$ cat src/rtl/apb_periph_pkg.sv
`default_nettype none
// ============================================================================
// Module      : apb_periph_pkg
// Description : Shared definitions for the MCU APB responders: register
//               offsets, timer control bit positions and the APB FSM states.
// Revision    : 1.0 - initial release
// ============================================================================
package apb_periph_pkg;

  // Word offsets decoded from PADDR[4:2]
  localparam logic [2:0] TCR_OFS    = 3'd0;
  localparam logic [2:0] PSC_OFS    = 3'd1;
  localparam logic [2:0] ARR_OFS    = 3'd2;
  localparam logic [2:0] TCNT_OFS   = 3'd3;
  localparam logic [2:0] STATUS_OFS = 3'd4;

  // Bit positions inside TCR and STATUS
  localparam int TCR_EN_BIT     = 0;
  localparam int TCR_CLR_BIT    = 1;
  localparam int TCR_IRQEN_BIT  = 2;
  localparam int STATUS_OVF_BIT = 0;

  // One-wait-state APB responder handshake
  typedef enum logic [1:0] {
    IDLE   = 2'd0,
    ACCESS = 2'd1,
    DONE   = 2'd2
  } apb_state_e;

endpackage : apb_periph_pkg
`default_nettype wire

$ cat src/rtl/timer_core.sv
`default_nettype none
// ============================================================================
// Module      : timer_core
// Description : Prescaled 32-bit up-counter with auto-reload compare and a
//               sticky overflow flag.
// Revision    : 1.0 - initial release
// ============================================================================
module timer_core (
  input  logic        clk,
  input  logic        rst_n,
  input  logic        en,
  input  logic        clr,
  input  logic [31:0] psc,
  input  logic [31:0] arr,
  input  logic        ovf_clr,
  output logic [31:0] tcnt,
  output logic        ovf
);

  logic [31:0] pcnt;
  logic        tick;
  logic        wrap;

  // A tick fires on the cycle the prescaler count matches PSC; equality
  // (not >=) means a shrunk PSC/ARR lets the count run past and wrap naturally.
  assign tick = en && (pcnt == psc);
  assign wrap = tick && (tcnt == arr);

  // Prescaler and main counter; EN low simply holds both counts
  always_ff @(posedge clk or negedge rst_n) begin
    if (!rst_n) begin
      pcnt <= 32'd0;
      tcnt <= 32'd0;
    end else if (clr) begin
      pcnt <= 32'd0;
      tcnt <= 32'd0;
    end else if (en) begin
      pcnt <= tick ? 32'd0 : pcnt + 32'd1;
      if (tick) begin
        tcnt <= wrap ? 32'd0 : tcnt + 32'd1;
      end
    end
  end

  // Sticky overflow flag; a set in the same cycle as a clear request wins.
  // A CLR overrides the count, so no overflow is recorded in that cycle.
  always_ff @(posedge clk or negedge rst_n) begin
    if (!rst_n) begin
      ovf <= 1'b0;
    end else if (wrap && !clr) begin
      ovf <= 1'b1;
    end else if (ovf_clr) begin
      ovf <= 1'b0;
    end
  end

endmodule : timer_core
`default_nettype wire

$ cat src/rtl/apb_timer_periph.sv
`default_nettype none
// ============================================================================
// Module      : apb_timer_periph
// Description : APB responder wrapping a prescaled 32-bit timer with
//               auto-reload and overflow interrupt. One wait state per access.
// Revision    : 1.0 - initial release
// ============================================================================
module apb_timer_periph #(
  parameter logic [31:0] PSC_RESET = 32'd0,
  parameter logic [31:0] ARR_RESET = 32'hFFFF_FFFF
) (
  input  logic        PCLK,
  input  logic        PRESET,
  input  logic [31:0] PADDR,
  input  logic        PWRITE,
  input  logic        PENABLE,
  input  logic        PSEL,
  input  logic [31:0] PWDATA,
  output logic [31:0] PRDATA,
  output logic        PREADY,
  output logic        timer_irq
);

  import apb_periph_pkg::*;

  apb_state_e  state;
  apb_state_e  state_next;
  logic        access;
  logic        wr_en;
  logic        rd_en;
  logic [2:0]  ofs;
  logic        tcr_en;
  logic        tcr_irqen;
  logic [31:0] psc;
  logic [31:0] arr;
  logic [31:0] tcnt;
  logic        ovf;
  logic        clr_pulse;
  logic        ovf_clr;
  logic [31:0] rd_data;
  logic        unused_addr_bits;

  assign ofs              = PADDR[4:2];
  assign unused_addr_bits = ^{PADDR[31:5], PADDR[1:0]};
  assign wr_en            = access && PWRITE;
  assign rd_en            = access && !PWRITE;

  // CLR and the STATUS W1C are strobes that act in the commit cycle only
  assign clr_pulse = wr_en && (ofs == TCR_OFS)    && PWDATA[TCR_CLR_BIT];
  assign ovf_clr   = wr_en && (ofs == STATUS_OFS) && PWDATA[STATUS_OVF_BIT];

  // APB FSM state register
  always_ff @(posedge PCLK or negedge PRESET) begin
    if (!PRESET) state <= IDLE;
    else         state <= state_next;
  end

  // APB FSM next state; ACCESS completes even if PSEL/PENABLE drop
  always_comb begin
    state_next = state;
    access     = 1'b0;
    case (state)
      IDLE:    if (PSEL && PENABLE) state_next = ACCESS;
      ACCESS: begin
        access     = 1'b1;
        state_next = DONE;
      end
      DONE:    state_next = IDLE;
      default: state_next = IDLE;
    endcase
  end

  // Writable register file, committed in the ACCESS cycle
  always_ff @(posedge PCLK or negedge PRESET) begin
    if (!PRESET) begin
      tcr_en    <= 1'b0;
      tcr_irqen <= 1'b0;
      psc       <= PSC_RESET;
      arr       <= ARR_RESET;
    end else if (wr_en) begin
      case (ofs)
        TCR_OFS: begin
          tcr_en    <= PWDATA[TCR_EN_BIT];
          tcr_irqen <= PWDATA[TCR_IRQEN_BIT];
        end
        PSC_OFS: psc <= PWDATA;
        ARR_OFS: arr <= PWDATA;
        default: ;
      endcase
    end
  end

  // Read mux; CLR and unmapped offsets read as zero
  always_comb begin
    rd_data = 32'd0;
    case (ofs)
      TCR_OFS:    rd_data = {29'd0, tcr_irqen, 1'b0, tcr_en};
      PSC_OFS:    rd_data = psc;
      ARR_OFS:    rd_data = arr;
      TCNT_OFS:   rd_data = tcnt;
      STATUS_OFS: rd_data = {31'd0, ovf};
      default:    rd_data = 32'd0;
    endcase
  end

  // Bus response: PREADY is the registered ACCESS flag, so it is high in DONE
  always_ff @(posedge PCLK or negedge PRESET) begin
    if (!PRESET) begin
      PREADY <= 1'b0;
      PRDATA <= 32'd0;
    end else begin
      PREADY <= access;
      if (rd_en) PRDATA <= rd_data;
    end
  end

  timer_core u_timer_core (
    .clk     (PCLK),
    .rst_n   (PRESET),
    .en      (tcr_en),
    .clr     (clr_pulse),
    .psc     (psc),
    .arr     (arr),
    .ovf_clr (ovf_clr),
    .tcnt    (tcnt),
    .ovf     (ovf)
  );

  // Both sources are flops, so the AND cannot glitch on a clock edge
  assign timer_irq = ovf & tcr_irqen;

endmodule : apb_timer_periph
`default_nettype wire

$ cat config.mk
export PLATFORM = asap7
export DESIGN_NAME = apb_timer_periph
export DESIGN_NICKNAME = d
export VERILOG_FILES = /design/src/rtl/apb_periph_pkg.sv /design/src/rtl/timer_core.sv /design/src/rtl/apb_timer_periph.sv
export SDC_FILE = /design/constraint.sdc
export NUM_CORES = 1
export LEC_CHECK = 0
export BUFFER_PORTS_ARGS = -buffer_cell BUFx2_ASAP7_75t_R
export CAP_MARGIN = 20
export CORE_ASPECT_RATIO = 2
export CORE_MARGIN = 1
export CORE_UTILIZATION = 55
export CORNER = TC
export DETAILED_ROUTE_END_ITERATION = 7
export GPL_TIMING_DRIVEN = 1
export PLACE_DENSITY = 0.77
export SETUP_SLACK_MARGIN = 30.0
export SYNTH_ARGS = -nofsm -noshare
export SYNTH_HDL_FRONTEND = slang
export SYNTH_SLANG_ARGS = --single-unit
export TNS_END_PERCENT = 100
$ cat constraint.sdc
# times in ps, capacitances in fF
create_clock -name PCLK -period 590 [get_ports PCLK]
set_input_delay 177 -clock PCLK [delete_from_list [all_inputs] [get_ports PCLK]]
set_output_delay 177 -clock PCLK [all_outputs]
set_load 1 [all_outputs]
Yosys cells after proc, flatten, opt, wreduce, memory -nomap -nowiden
Cells that the tools add are included.
{"block": "op_classes", "n_shift": 0, "reduce_logical": 21, "order_cmp": 0, "n_div": 0, "addsub": 2, "multipliers": 0, "n_mux": 13, "n_eq_ne": 8, "bitwise_logic": 1}
{"cell": "$mux W32", "n": 7}
{"cell": "$pmux W32 S5", "n": 1}
{"cell": "$add A32 B1 Y32 const B", "n": 2}
{"cell": "$eq A32 B32 Y1", "n": 2}
{"cell": "$logic_and A1 B1 Y1", "n": 10}
{"cell": "$reduce_and A2 Y1", "n": 4}
{"cell": "$eq A3 B2 Y1 const B", "n": 2}
{"cell": "$reduce_bool A2 Y1", "n": 3}
{"cell": "$pmux W2 S2", "n": 1}
{"cell": "$eq A3 B1 Y1 const B", "n": 1}
{"cell": "$eq A3 B3 Y1 const B", "n": 1}
{"cell": "$logic_not A3 Y1", "n": 1}
{"cell": "$mux W1", "n": 3}
{"cell": "$eq A2 B1 Y1 const B", "n": 1}
{"cell": "$logic_not A1 Y1", "n": 2}
{"cell": "$logic_not A2 Y1", "n": 1}
{"cell": "$mux W2", "n": 1}
{"cell": "$ne A2 B2 Y1 const B", "n": 1}
{"cell": "$and A1 B1 Y1", "n": 1}
{"block": "totals", "mem_bits_ro": 0, "n_memories": 0, "out_inout_bits": 34, "wordCells": 55, "latch_bits": 0, "regBits": 166, "in_bits": 69, "mem_bits_rw": 0}

Depth between registers and ports, before layout
Gate-level depths: netlist (run 1).
{"block": "logic_depth", "ltp_word": 8, "depth_mapped": 10, "ltp_nobuf": 7}

Modules after synthesis
Synthesis (run 1) repeated with hierarchy kept, for this count alone.
{"block": "hier_totals", "cells_unflattened": 1018, "hier_area_um2": 143.030}
{"module": "apb_timer_periph", "area_each_um2": 77.493, "seq_area_each_um2": 38.287, "n_inst": 1, "cells_each": 562}
{"module": "timer_core", "area_each_um2": 65.537, "seq_area_each_um2": 24.640, "n_inst": 1, "cells_each": 456}

Worst setup path before layout (run 1)
OpenSTA, ideal clock, no wires.
{"block": "synth_path", "path_type": "input to register", "start": "input port PADDR[4]", "end": "register u_timer_core.pcnt[31]", "required_time_ps": 571.2, "arrival_time_ps": 457.0, "cell_stages": 8, "path_buffers": 1, "setup_slack_ps": 114.2, "setup_time_ps": 18.8, "cell_sequence": "OR3x1 -> OR5x1 -> AO21x1 -> BUFx2 -> OR3x1 -> OR4x1 -> XNOR2x2 -> AND2x2"}
{"block": "synth_between", "elab_chain_len": 4, "elab_cells_between_ends": 5, "cone_classes": "mux: 1; reduce/logical: 4"}
{"item": "start, declared", "line_no": "apb_timer_periph.sv:14", "text": "input logic [31:0] PADDR,"}
{"item": "$logic_not A3 Y1 *", "line_no": "apb_timer_periph.sv:49", "text": "assign clr_pulse = wr_en && (ofs == TCR_OFS) && PWDATA[TCR_CLR_BIT];"}
{"item": "$logic_and A1 B1 Y1 * (2 in series)", "line_no": "apb_timer_periph.sv:49"}
{"item": "$mux W32 or $reduce_bool A2 Y1 (tied branches)"}
{"item": "end signal, assigned", "line_no": "timer_core.sv:38", "text": "pcnt <= tick ? 32'd0 : pcnt + 32'd1;"}
{"item": "end, declared", "line_no": "timer_core.sv:20", "text": "logic [31:0] pcnt;"}
Mark *: on every way between the ends. The rest lies on a longest branch, timed or not.
A chain may end at the register's enable or synchronous reset.

Worst setup path in the final report (run 1)
{"block": "layout_path", "start": "register u_timer_core.tcnt[0]", "end": "register u_timer_core.tcnt[30]"}
{"block": "layout_between", "elab_chain_len": 6, "elab_cells_between_ends": 7, "cone_classes": "add/sub: 1; eq/ne: 1; mux: 4; reduce/logical: 1"}
{"item": "start, declared", "line_no": "timer_core.sv:16", "text": "output logic [31:0] tcnt,"}
{"item": "start signal, assigned", "line_no": "timer_core.sv:40", "text": "tcnt <= wrap ? 32'd0 : tcnt + 32'd1;"}
{"item": "parallel branches: the longest is 2 deep, another holds $add A32 B1 Y32"}
{"item": "$mux W32 *", "line_no": "timer_core.sv:40"}
{"item": "$mux W32 *", "line_no": "timer_core.sv:39", "text": "if (tick) begin"}
{"item": "$mux W32 *", "line_no": "timer_core.sv:37", "text": "end else if (en) begin"}
{"item": "$mux W32 *", "line_no": "timer_core.sv:34", "text": "end else if (clr) begin"}
Every way passes the cells marked *. The select of a mux whose other input is x is not followed.

==> results of run 1 <==
-- registers in the layout, indices dropped and copies added, names as in the netlist --
signal / count
state: 2
PREADY: 1
arr: 32
u_timer_core.tcnt: 32
u_timer_core.pcnt: 32
PRDATA: 32
u_timer_core.ovf: 1
tcr_irqen: 1
tcr_en: 1
psc: 32
-- layout make-up --
type	count	area [sq um]
fillers	1225	86.8
multi-input cells	611	65.4
flip-flops and latches	166	62.9
tie cells	166	7.26
repair buffers	91	7.17
clock buffers	26	6.53
well taps	164	4.78
inverters	85	3.72
clock inverters	6	0.467
-- power by group --
group | internal [mW] | switching [mW] | total, mW
registers | 0.337 | 0.0707 | 0.408
clock network | 0.233 | 0.137 | 0.370
logic | 0.135 | 0.105 | 0.240
total | 0.704 | 0.313 | 1.02
-- cell usage after synthesis (all sizes together), types with 3 or more instances --
| library cell | count |
|---|---|
| BUF | 54 |
| OR2 | 14 |
| DFFASRHQN | 166 |
| OR5 | 18 |
| INV | 85 |
| OA211 | 8 |
| NOR2 | 110 |
| OR3 | 45 |
| XNOR2 | 7 |
| AO22 | 17 |
| OAI22 | 9 |
| NAND3 | 3 |
| AND3 | 29 |
| OAI21 | 19 |
| XOR2 | 46 |
| NAND2 | 25 |
| OA222 | 31 |
| AOI21 | 14 |
| AO21 | 110 |
| NOR3 | 3 |
| OA21 | 25 |
| AND2 | 22 |
| OR4 | 34 |
| AO221 | 3 |
| AOI211 | 5 |
| AND5 | 4 |
| AND4 | 8 |
-- metrics by stage --
stage,hold slack [ps],instances,util
after detailed placement,58.8,1283,0.617
after floorplan,56.0,1082,-
after global placement,58.3,1283,0.617
after global routing,60.6,1315,0.646
after CTS,58.5,1315,0.646
final,57.9,1315,0.646
-- critical path, stage by stage (launching register included) --
cell         delay [ps]
DFFASRHQNx1          87
OR5x1                64
OR4x1                71
OR3x1                40
BUFx3                30
OR3x2                50
OR5x1                54
OA21x2               31
NOR2x2               10
-- metal layers --
layer  track usage  vias up  wire [um]
M7               0        -          0
M3           0.260      702       1670
M2           0.245     5462        953
M6               0        0          0
M4          0.0320       85        319
M5          0.0354        0        110
M1               -     3512          -
-- cell families (layout without fill, tap and decap cells) --
group | Yosys count | after routing
AND/OR/NAND/NOR | 315 | 315
AO/OA/AOI/OAI | 243 | 243
flip-flops | 166 | 166
buffers and inverters | 139 | 208
XOR/XNOR | 53 | 53
other | 1 | 166
-- path summary, 6_finish.rpt --
kind	slack, ps	to	depth (start not counted)
min reg2reg	58	PRDATA[2]	1
max	127	u_timer_core.tcnt[30]	8
max reg2reg	127	u_timer_core.tcnt[30]	8
max in group asynchronous	331	arr[28]	2
min in group asynchronous	107	PRDATA[4]	1
min	58	PRDATA[2]	1
==> impl_results.md, run 1 <==
* Post-CTS Setup Bufs at 0
* Cell area after synthesis at between 100 and 150 sq um
* CORE AREA at approximately 250 sq um
* Top cell type's share of synthesized area at 0.462
* Port Buf Inserts at 73
* Cells after Synth at 917
* Pwr Density at 6430 nW/um^2
* Pre-CTS setup slack at ~68 ps
* Synth area leader: DFFASRHQNx1
* Die Ht at ~24 um
* Synth warn at 1
* Clock skew at 8.64 ps
* Dpl cell area at between 150 and 200 sq um
* Synth-to-Final Area Change at 16.3%
* # DRC at 0
* Worst-Skew Late Latency at slightly above 80 ps
* First-pass DRT Iterations at 4
* Leakage at around 110 nW
* CP Data Arrival Time at between 500 and 600 ps
* Peak VDD IR at roughly 0.007 V
* CP Launch Point: u_timer_core.tcnt[0]
* Syn Area/Cell at 0.148 sq um
* Final setup TNS at 0 ps
* H-tree depth at 4
* Reg-to-reg startpoint: u_timer_core.tcnt[0]
* Worst slew margin at 0.461
* Routed Antenna Nets at 0
* Resized Gates After CTS at 0
* Unrepaired setup endpoints after global routing: false
* IO Count at ~100
* Worst-Margin Slew at 173 ps
* Synth area leaders: DFFASRHQNx1, AO21x1, NOR2x1
* Prevailing post-synth register cell: DFFASRHQNx1
* Worst setup EP type: flip-flop
* GRT Total Usage at 0.118
* HP Start: PRDATA[2]
* Setup WS post-layout at between 100 and 150 ps
* Final nets at approximately 1.2k
* Ratio of cells with drive above 1 in the final layout at 0.242
* CTS root buf: BUFx8
* Post-synthesis compound-gate area fraction at 0.203
* Die X at about 13 um
* Final period util at 0.785
* Clock transition at path regs at 13 ps
* Num CTS Buffers at 17
* Clock sink count at ~170
* Cts hold-fix bufs at 0
* 1st-iter DRT viols at 282
* Status: finished, final reports clean
* Total gr overflow at 0
* Worst Hold Class: reg2reg
* Synthesized-area fraction occupied by adder cells at 0
* Final slew viol count at 0
* Routed wire per std cell at approximately 2.3 um
* Crit Path Max Fanout at 14
* Global placement routability congestion at 0.594
* Largest family of logic cells by synthesized area: simple AND/OR/NAND/NOR gates
* Final setup fails at 0
* Bufs on Longest Clock Path at 2
* Largest net degree at the start of global routing at 63
* Min cycle time layout at about 460 ps
* Vias at between 9k and 10k
* Non-Filler Cell Area, Final at roughly 160 sq um
* Site Rows at 82
* Vias in the first global route at ~8.9k
* Most frequent cells in the layout: DFFASRHQNx1, TIEHIx1, AO21x1, NOR2x1, INVx1
* XOR/XNOR Fraction of Synth Area at 0.0624
* CTS tree: done
* Die ar. at roughly 320 sq um
* Via/cell ratio at 7.42
* N_diodes at 0
* Setup Crit Path Kind: reg2reg
* Starting Density at 0.555
* First-pass GRT wire length at about 4.7 mm
* Simple-gate share of the synthesized area at 0.215
* Critical path startpoint category: flip-flop
* Ys async rst share at 1.00
* MaxCap Viol Count at 0
* Yosys cell types at 34
* Critical Path RT at around 650 ps
* Total Wirelength at 3.06 mm
* Post-DP HPWL at around 2.3 mm
* Hold Fails Final Rpt at 0
* Register area share after synthesis at 0.462
* Fmax at roughly 2200 MHz
* Pwr Total at about 1.0 mW
* Seq cells post-synth at around 170
No activity file was read; power rests on OpenSTA's default activity.
==> inputs of run 2 (changes only) <==
--- a/config.mk
+++ b/config.mk
@@ -9,11 +9,11 @@
 export CAP_MARGIN = 20
 export CORE_ASPECT_RATIO = 2
 export CORE_MARGIN = 1
-export CORE_UTILIZATION = 55
+export CORE_UTILIZATION = 54
 export CORNER = TC
 export DETAILED_ROUTE_END_ITERATION = 7
 export GPL_TIMING_DRIVEN = 1
-export PLACE_DENSITY = 0.77
+export PLACE_DENSITY = 0.78
 export SETUP_SLACK_MARGIN = 30.0
 export SYNTH_ARGS = -nofsm -noshare
 export SYNTH_HDL_FRONTEND = slang
==> constraint.sdc (replaced) <==
# times in ps, capacitances in fF
create_clock -name PCLK -period 420 [get_ports PCLK]
set_input_delay 126 -clock PCLK [delete_from_list [all_inputs] [get_ports PCLK]]
set_output_delay 126 -clock PCLK [all_outputs]
set_load 1 [all_outputs]
==> run 2 against run 1 <==
  * First-iteration DRC count fell by 31%
  * Clock skew is 1.2 ps lower
  * Sequential power increased by 38%
  * Routed wire length up 3.3%
  * Die area up 1.6%
  * Global-route usage rose by 0.40 points
  * Via count rose by 2.0%
  * Clock power up 42%
==> impl_results.md, run 2 (synthesized netlist as in run 1, its figures left out) <==
* Site Rows at 82
* Status: finished, final reports clean
* Final setup TNS at 0 ps
* CTS root buf: BUFx8
* Setup WS post-layout at between 30 and 40 ps
* Min cycle time layout at 384 ps
* GRT Total Usage at 0.122
* Reg2Reg Depth at 7
* Hold Fails Final Rpt at 0
* CP Data Arrival Time at approximately 440 ps
* Critical path startpoint category: flip-flop
* Final setup fails at 0
* Cts hold-fix bufs at 0
* Worst-Skew Late Latency at roughly 80 ps
* Fin cells at roughly 1.4k
* Synth-to-Final Area Change at 20.0%
* Final slew viol count at 0
* # DRC at 0
* Clock share of power at 0.363
* Critical Path RT at 478 ps
* First-pass GRT wire length at between 4 and 5 mm
* IO Count at roughly 100
* Worst slew margin at 0.422
* Routed Antenna Nets at 0
* Die ar. at roughly 320 sq um
* N_diodes at 0
* Busiest grt layer: M3
* CORE AREA at 247 sq um
* 1st-iter DRT viols at a little under 200
* Routed wire per std cell at between 2 and 2.5 um
* Part of the power in registers at 0.391
* Starting Density at 0.550
* Register area at roughly 63 sq um
* Worst-Margin Slew at ~180 ps
* Leakage at 120 nW
* Sw Ratio at 0.307
* Port Buf Inserts at 73
* Global placement routability congestion at approximately 0.63
* Vias in the first global route at 9,345
* Final period util at 0.915
* Clock transition at path regs at about 13 ps
* CP cell instances: XOR2x2 > OR4x1 > OR4x1 > NOR3x1 > AND3x1 > AND5x1 > OA21x2
* CP max stage cell: DFFASRHQNx1
* Setup Crit Path Kind: reg2reg
* Pwr Total at between 1 and 1.5 mW
* Grt M3 use at 0.283
* Largest net degree at the start of global routing at 54
* Die X at roughly 13 um
* Ratio of cells with drive above 1 in the final layout at 0.273
* Dpl cells at roughly 1.3k
* Resized Gates After CTS at 0
* Comb power frac at 0.246
* H-tree depth at 4
* Fillers at roughly 1.4k
* Clock sink count at approximately 170
* Peak VDD IR at ~0.0065 V
* Worst Hold Class: in2async
* GR Layer Usage M2 at 0.232
* Most Frequent Cell on Critical Path: OR4x1
* Fmax at 2600 MHz
* Pre-CTS setup slack at -27.9 ps
* Total Wirelength at between 3 and 4 mm
* M4 usage at 0.0201
* CP peak stage delay at slightly below 80 ps
* CTS tree: done
* First-pass DRT Iterations at 4
* Post-DP HPWL at ~2.5 mm
* Crit Path Max Fanout at 8
* MaxCap Viol Count at 0
* Worst setup EP type: flip-flop
* Final nets at 1,256
* Unrepaired setup endpoints after global routing: false
* Pwr Density at about 9000 nW/um^2
* Clock skew at about 7.4 ps
* Vias at between 9k and 10k
* Num CTS Buffers at 17
* Total gr overflow at 0
* Most frequent cells in the layout: DFFASRHQNx1, TIEHIx1, AO21x1, NOR2x1, INVx1
* Cell Int Power at around 1 mW
* Bufs on Longest Clock Path at 2
* Psw at around 0.44 mW
* Multi-input gate area at roughly 65 sq um
* Die Ht at between 20 and 25 um
* Via/cell ratio at between 7 and 8
* Post-CTS Setup Bufs at 0
## run 2: cell count changes in the layout (fill, tap and decap cells not counted)
cell,delta
BUFx24,+1
INVx3,+1
INVx4,-2
BUFx6f,+5
BUFx2,-1
BUFx8,+2
INVx5,+1
BUFx3,+42
## run 2: worst max-delay path: cells and delay by family, from the launching register on
| family | cells | cell delay (ps) |
|---|---|---|
| AO/OA/AOI/OAI | 1 | 23 |
| XOR/XNOR | 1 | 39 |
| flip-flops | 1 | 79 |
| AND/OR/NAND/NOR | 5 | 219 |
## run 2: final timing paths
check,startpoint,end,slack [ps]
worst min register to register,PRDATA[2],PRDATA[2],58
worst min-delay path,PRESET,state[1],47
min in group PCLK,PRDATA[2],PRDATA[2],58
worst max-delay path,psc[22],u_timer_core.tcnt[5],36
worst max register to register,psc[22],u_timer_core.tcnt[5],36
max in group asynchronous,PRESET,arr[27],225
## run 2: final cells by class
class,instances,share of cell area
Tie cell,166,0.0444
Clock inverter,6,0.00286
Timing Repair Buffer,140,0.0748
Multi-Input combinational cell,611,0.400
Tap cell,164,0.0293
Sequential cell,166,0.385
Inverter,85,0.0228
Clock buffer,26,0.0404
## run 2: per-layer routing
metal	up-vias	wire, um
M3	684	1790
M5	0	181
M4	100	270
M1	3610	-
M7	-	0
M6	0	0
M2	5567	918
## run 2: metrics by stage
step	area, sq um	util	hold slack, ps
after floorplan	143	-	56.0
after global placement	156	0.630	58.0
after detailed placement	156	0.630	58.6
after CTS	163	0.659	50.7
after global routing	163	0.660	45.4
final	163	0.660	46.8
## run 2: power by group through the flow
| stage | logic (mW) | registers (mW) | clock network (mW) |
|---|---|---|---|
| 2_1_floorplan | 0.274 | 0.550 | 0 |
| 5_1_grt | 0.371 | 0.568 | 0.542 |
| 3_5_place_dp | 0.353 | 0.569 | 0 |
| 3_3_place_gp | 0.349 | 0.568 | 0 |
| 6_report | 0.354 | 0.564 | 0.525 |
| 4_1_cts | 0.354 | 0.563 | 0.528 |
==> inputs of run 3 (changes only) <==
--- a/config.mk
+++ b/config.mk
@@ -9,11 +9,10 @@
 export CAP_MARGIN = 20
 export CORE_ASPECT_RATIO = 2
 export CORE_MARGIN = 1
-export CORE_UTILIZATION = 54
+export CORE_UTILIZATION = 37
 export CORNER = TC
 export DETAILED_ROUTE_END_ITERATION = 7
 export GPL_TIMING_DRIVEN = 1
-export PLACE_DENSITY = 0.78
 export SETUP_SLACK_MARGIN = 30.0
 export SYNTH_ARGS = -nofsm -noshare
 export SYNTH_HDL_FRONTEND = slang
==> run 3 against run 2 <==
  * Sequential cell count is the same
  * Final cell count grew 2.3%
  * Count of clock-buffer cells in the layout down 1
  * Global-route usage fell by 3.2 points
  * Register-to-register slack improved by 3 ps
  * Largest power group unchanged
  * Highest routed layer unchanged
==> impl_results.md, run 3 (synthesized netlist as in run 1, its figures left out) <==
* Status: finished, final reports clean
* Total Wirelength at ~3.4 mm
* Post-DP HPWL at 2.58 mm
* CORE AREA at approximately 360 sq um
* Final nets at around 1.3k
* Dpl cells at approximately 1.4k
* First-pass GRT wire length at approximately 5 mm
* Pre-CTS setup slack at -19.8 ps
* Min cycle time layout at approximately 380 ps
* Worst Hold Class: reg2reg
* Most frequent cells in the layout: DFFASRHQNx1, TIEHIx1, AO21x1, NOR2x1, INVx1
* Ratio of cells with drive above 1 in the final layout at 0.272
* Site Rows at 100
* Worst-Margin Slew at roughly 250 ps
* Clock skew at a little over 8 ps
* H-tree depth at 4
* # DRC at 0
* Critical Path RT at 490 ps
* Die Ht at about 29 um
* CP Data Arrival Time at 451 ps
* GRT Total Usage at 0.0902
* Peak VDD IR at 0.00454 V
* Crit Path Max Fanout at 11
* Num CTS Buffers at 17
* Port Buf Inserts at 73
* Bufs on Longest Clock Path at 2
* Setup WS post-layout at between 30 and 40 ps
* Worst slew margin at 0.222
* CTS root buf: BUFx8
* Vias in the first global route at 8,885
* Final period util at 0.907
* N_diodes at 0
* Fmax at between 2000 and 3000 MHz
* Fin cells at 1,396
* Worst-Skew Late Latency at 82 ps
* Clock sink count at 166
* IO Count at 103
* CTS tree: done
* Final setup TNS at 0 ps
* First-pass DRT Iterations at 4
* Final slew viol count at 0
* Leakage at around 120 nW
* Starting Density at 0.373
* Largest net degree at the start of global routing at 65
* Via/cell ratio at between 7 and 8
* Worst setup EP type: flip-flop
* Vias at about 10k
* Routed wire per std cell at about 2.4 um
* Hold Fails Final Rpt at 0
* Global placement routability congestion at between 0.6 and 0.7
* Pwr Total at between 1 and 1.5 mW
* Unrepaired setup endpoints after global routing: false
* Routed Antenna Nets at 0
* Pwr Density at 8920 nW/um^2
* Clock transition at path regs at between 10 and 15 ps
* Fillers at between 1.5k and 2k
* Die X at roughly 16 um
* Final setup fails at 0
* Setup Crit Path Kind: reg2reg
* MaxCap Viol Count at 0
* 1st-iter DRT viols at 249
* Total gr overflow at 0
* Synth-to-Final Area Change at 20.6%
* Die ar. at 453 sq um
* Critical path startpoint category: flip-flop
run 3: cell count changes in the layout (fill, tap and decap cells not counted):
cell    delta
AND3x2     +1
INVx5      -1
BUFx2      -2
AND3x1     -1
AND2x4     +1
BUFx10     +5
BUFx8      -5
AND2x2     -1
BUFx6f     -3
BUFx3      +2
run 3: stage by stage:
| step | instance area, sq um | hold WS, ps | utilization |
|---|---|---|---|
| floorplan | 143 | 56.0 | - |
| global placement | 157 | 58.1 | 0.430 |
| detailed placement | 157 | 58.9 | 0.430 |
| CTS | 164 | 56.7 | 0.450 |
| global route | 164 | 55.9 | 0.450 |
| finish | 164 | 57.6 | 0.450 |
run 3: layout make-up:
cell class | count | area, sq um | share of cell area
inverters | 85 | 3.72 | 0.0227
repair buffers | 138 | 11.8 | 0.0716
well taps | 200 | 5.83 | 0.0355
flip-flops and latches | 166 | 62.9 | 0.383
multi-input cells | 611 | 65.5 | 0.399
clock buffers | 25 | 6.81 | 0.0415
tie cells | 166 | 7.26 | 0.0442
clock inverters | 5 | 0.365 | 0.00222
run 3: repair_timing:
| item | in CTS | in global routing |
|---|---|---|
| hold buffers | 0 | 0 |
| gates resized for setup | 0 | 2 |
| setup buffers | 0 | 1 |
| endpoints found under the setup margin | 0 | 5 |
run 3: final timing paths:
path / from / to / slack (ps) / cells past startpoint
max in group asynchronous: PRESET / u_timer_core.pcnt[30] / 240 / 2
hold / removal: PRDATA[2] / PRDATA[2] / 58 / 1
min in group asynchronous: PRESET / PRDATA[8] / 59 / 1
hold reg to reg: PRDATA[2] / PRDATA[2] / 58 / 1
setup reg to reg: arr[5] / u_timer_core.tcnt[4] / 39 / 8
setup / recovery: arr[5] / u_timer_core.tcnt[4] / 39 / 8
run 3: worst max-delay path, cell delays in order (launching register included):
cell         delay [ps]
DFFASRHQNx1          73
XOR2x2               36
OR4x1                41
OR5x1                53
OR4x1                52
BUFx3                37
OA21x2               27
OA21x2               23
OA21x2               23
run 3: routing by layer:
layer  wire, um  global-route usage  up-vias
M1            -                   -     3604
M2         1220               0.201     5741
M3         1770               0.190      606
M4          270              0.0230       67
M5           96              0.0252        0
M6            0                   0        0
M7            0                   0        -
run 3: report_power, final:
group / total [mW] / internal, mW / switching (mW)
sequential: 0.564 / 0.473 / 0.0906
combinational: 0.361 / 0.200 / 0.161
clock: 0.540 / 0.344 / 0.195
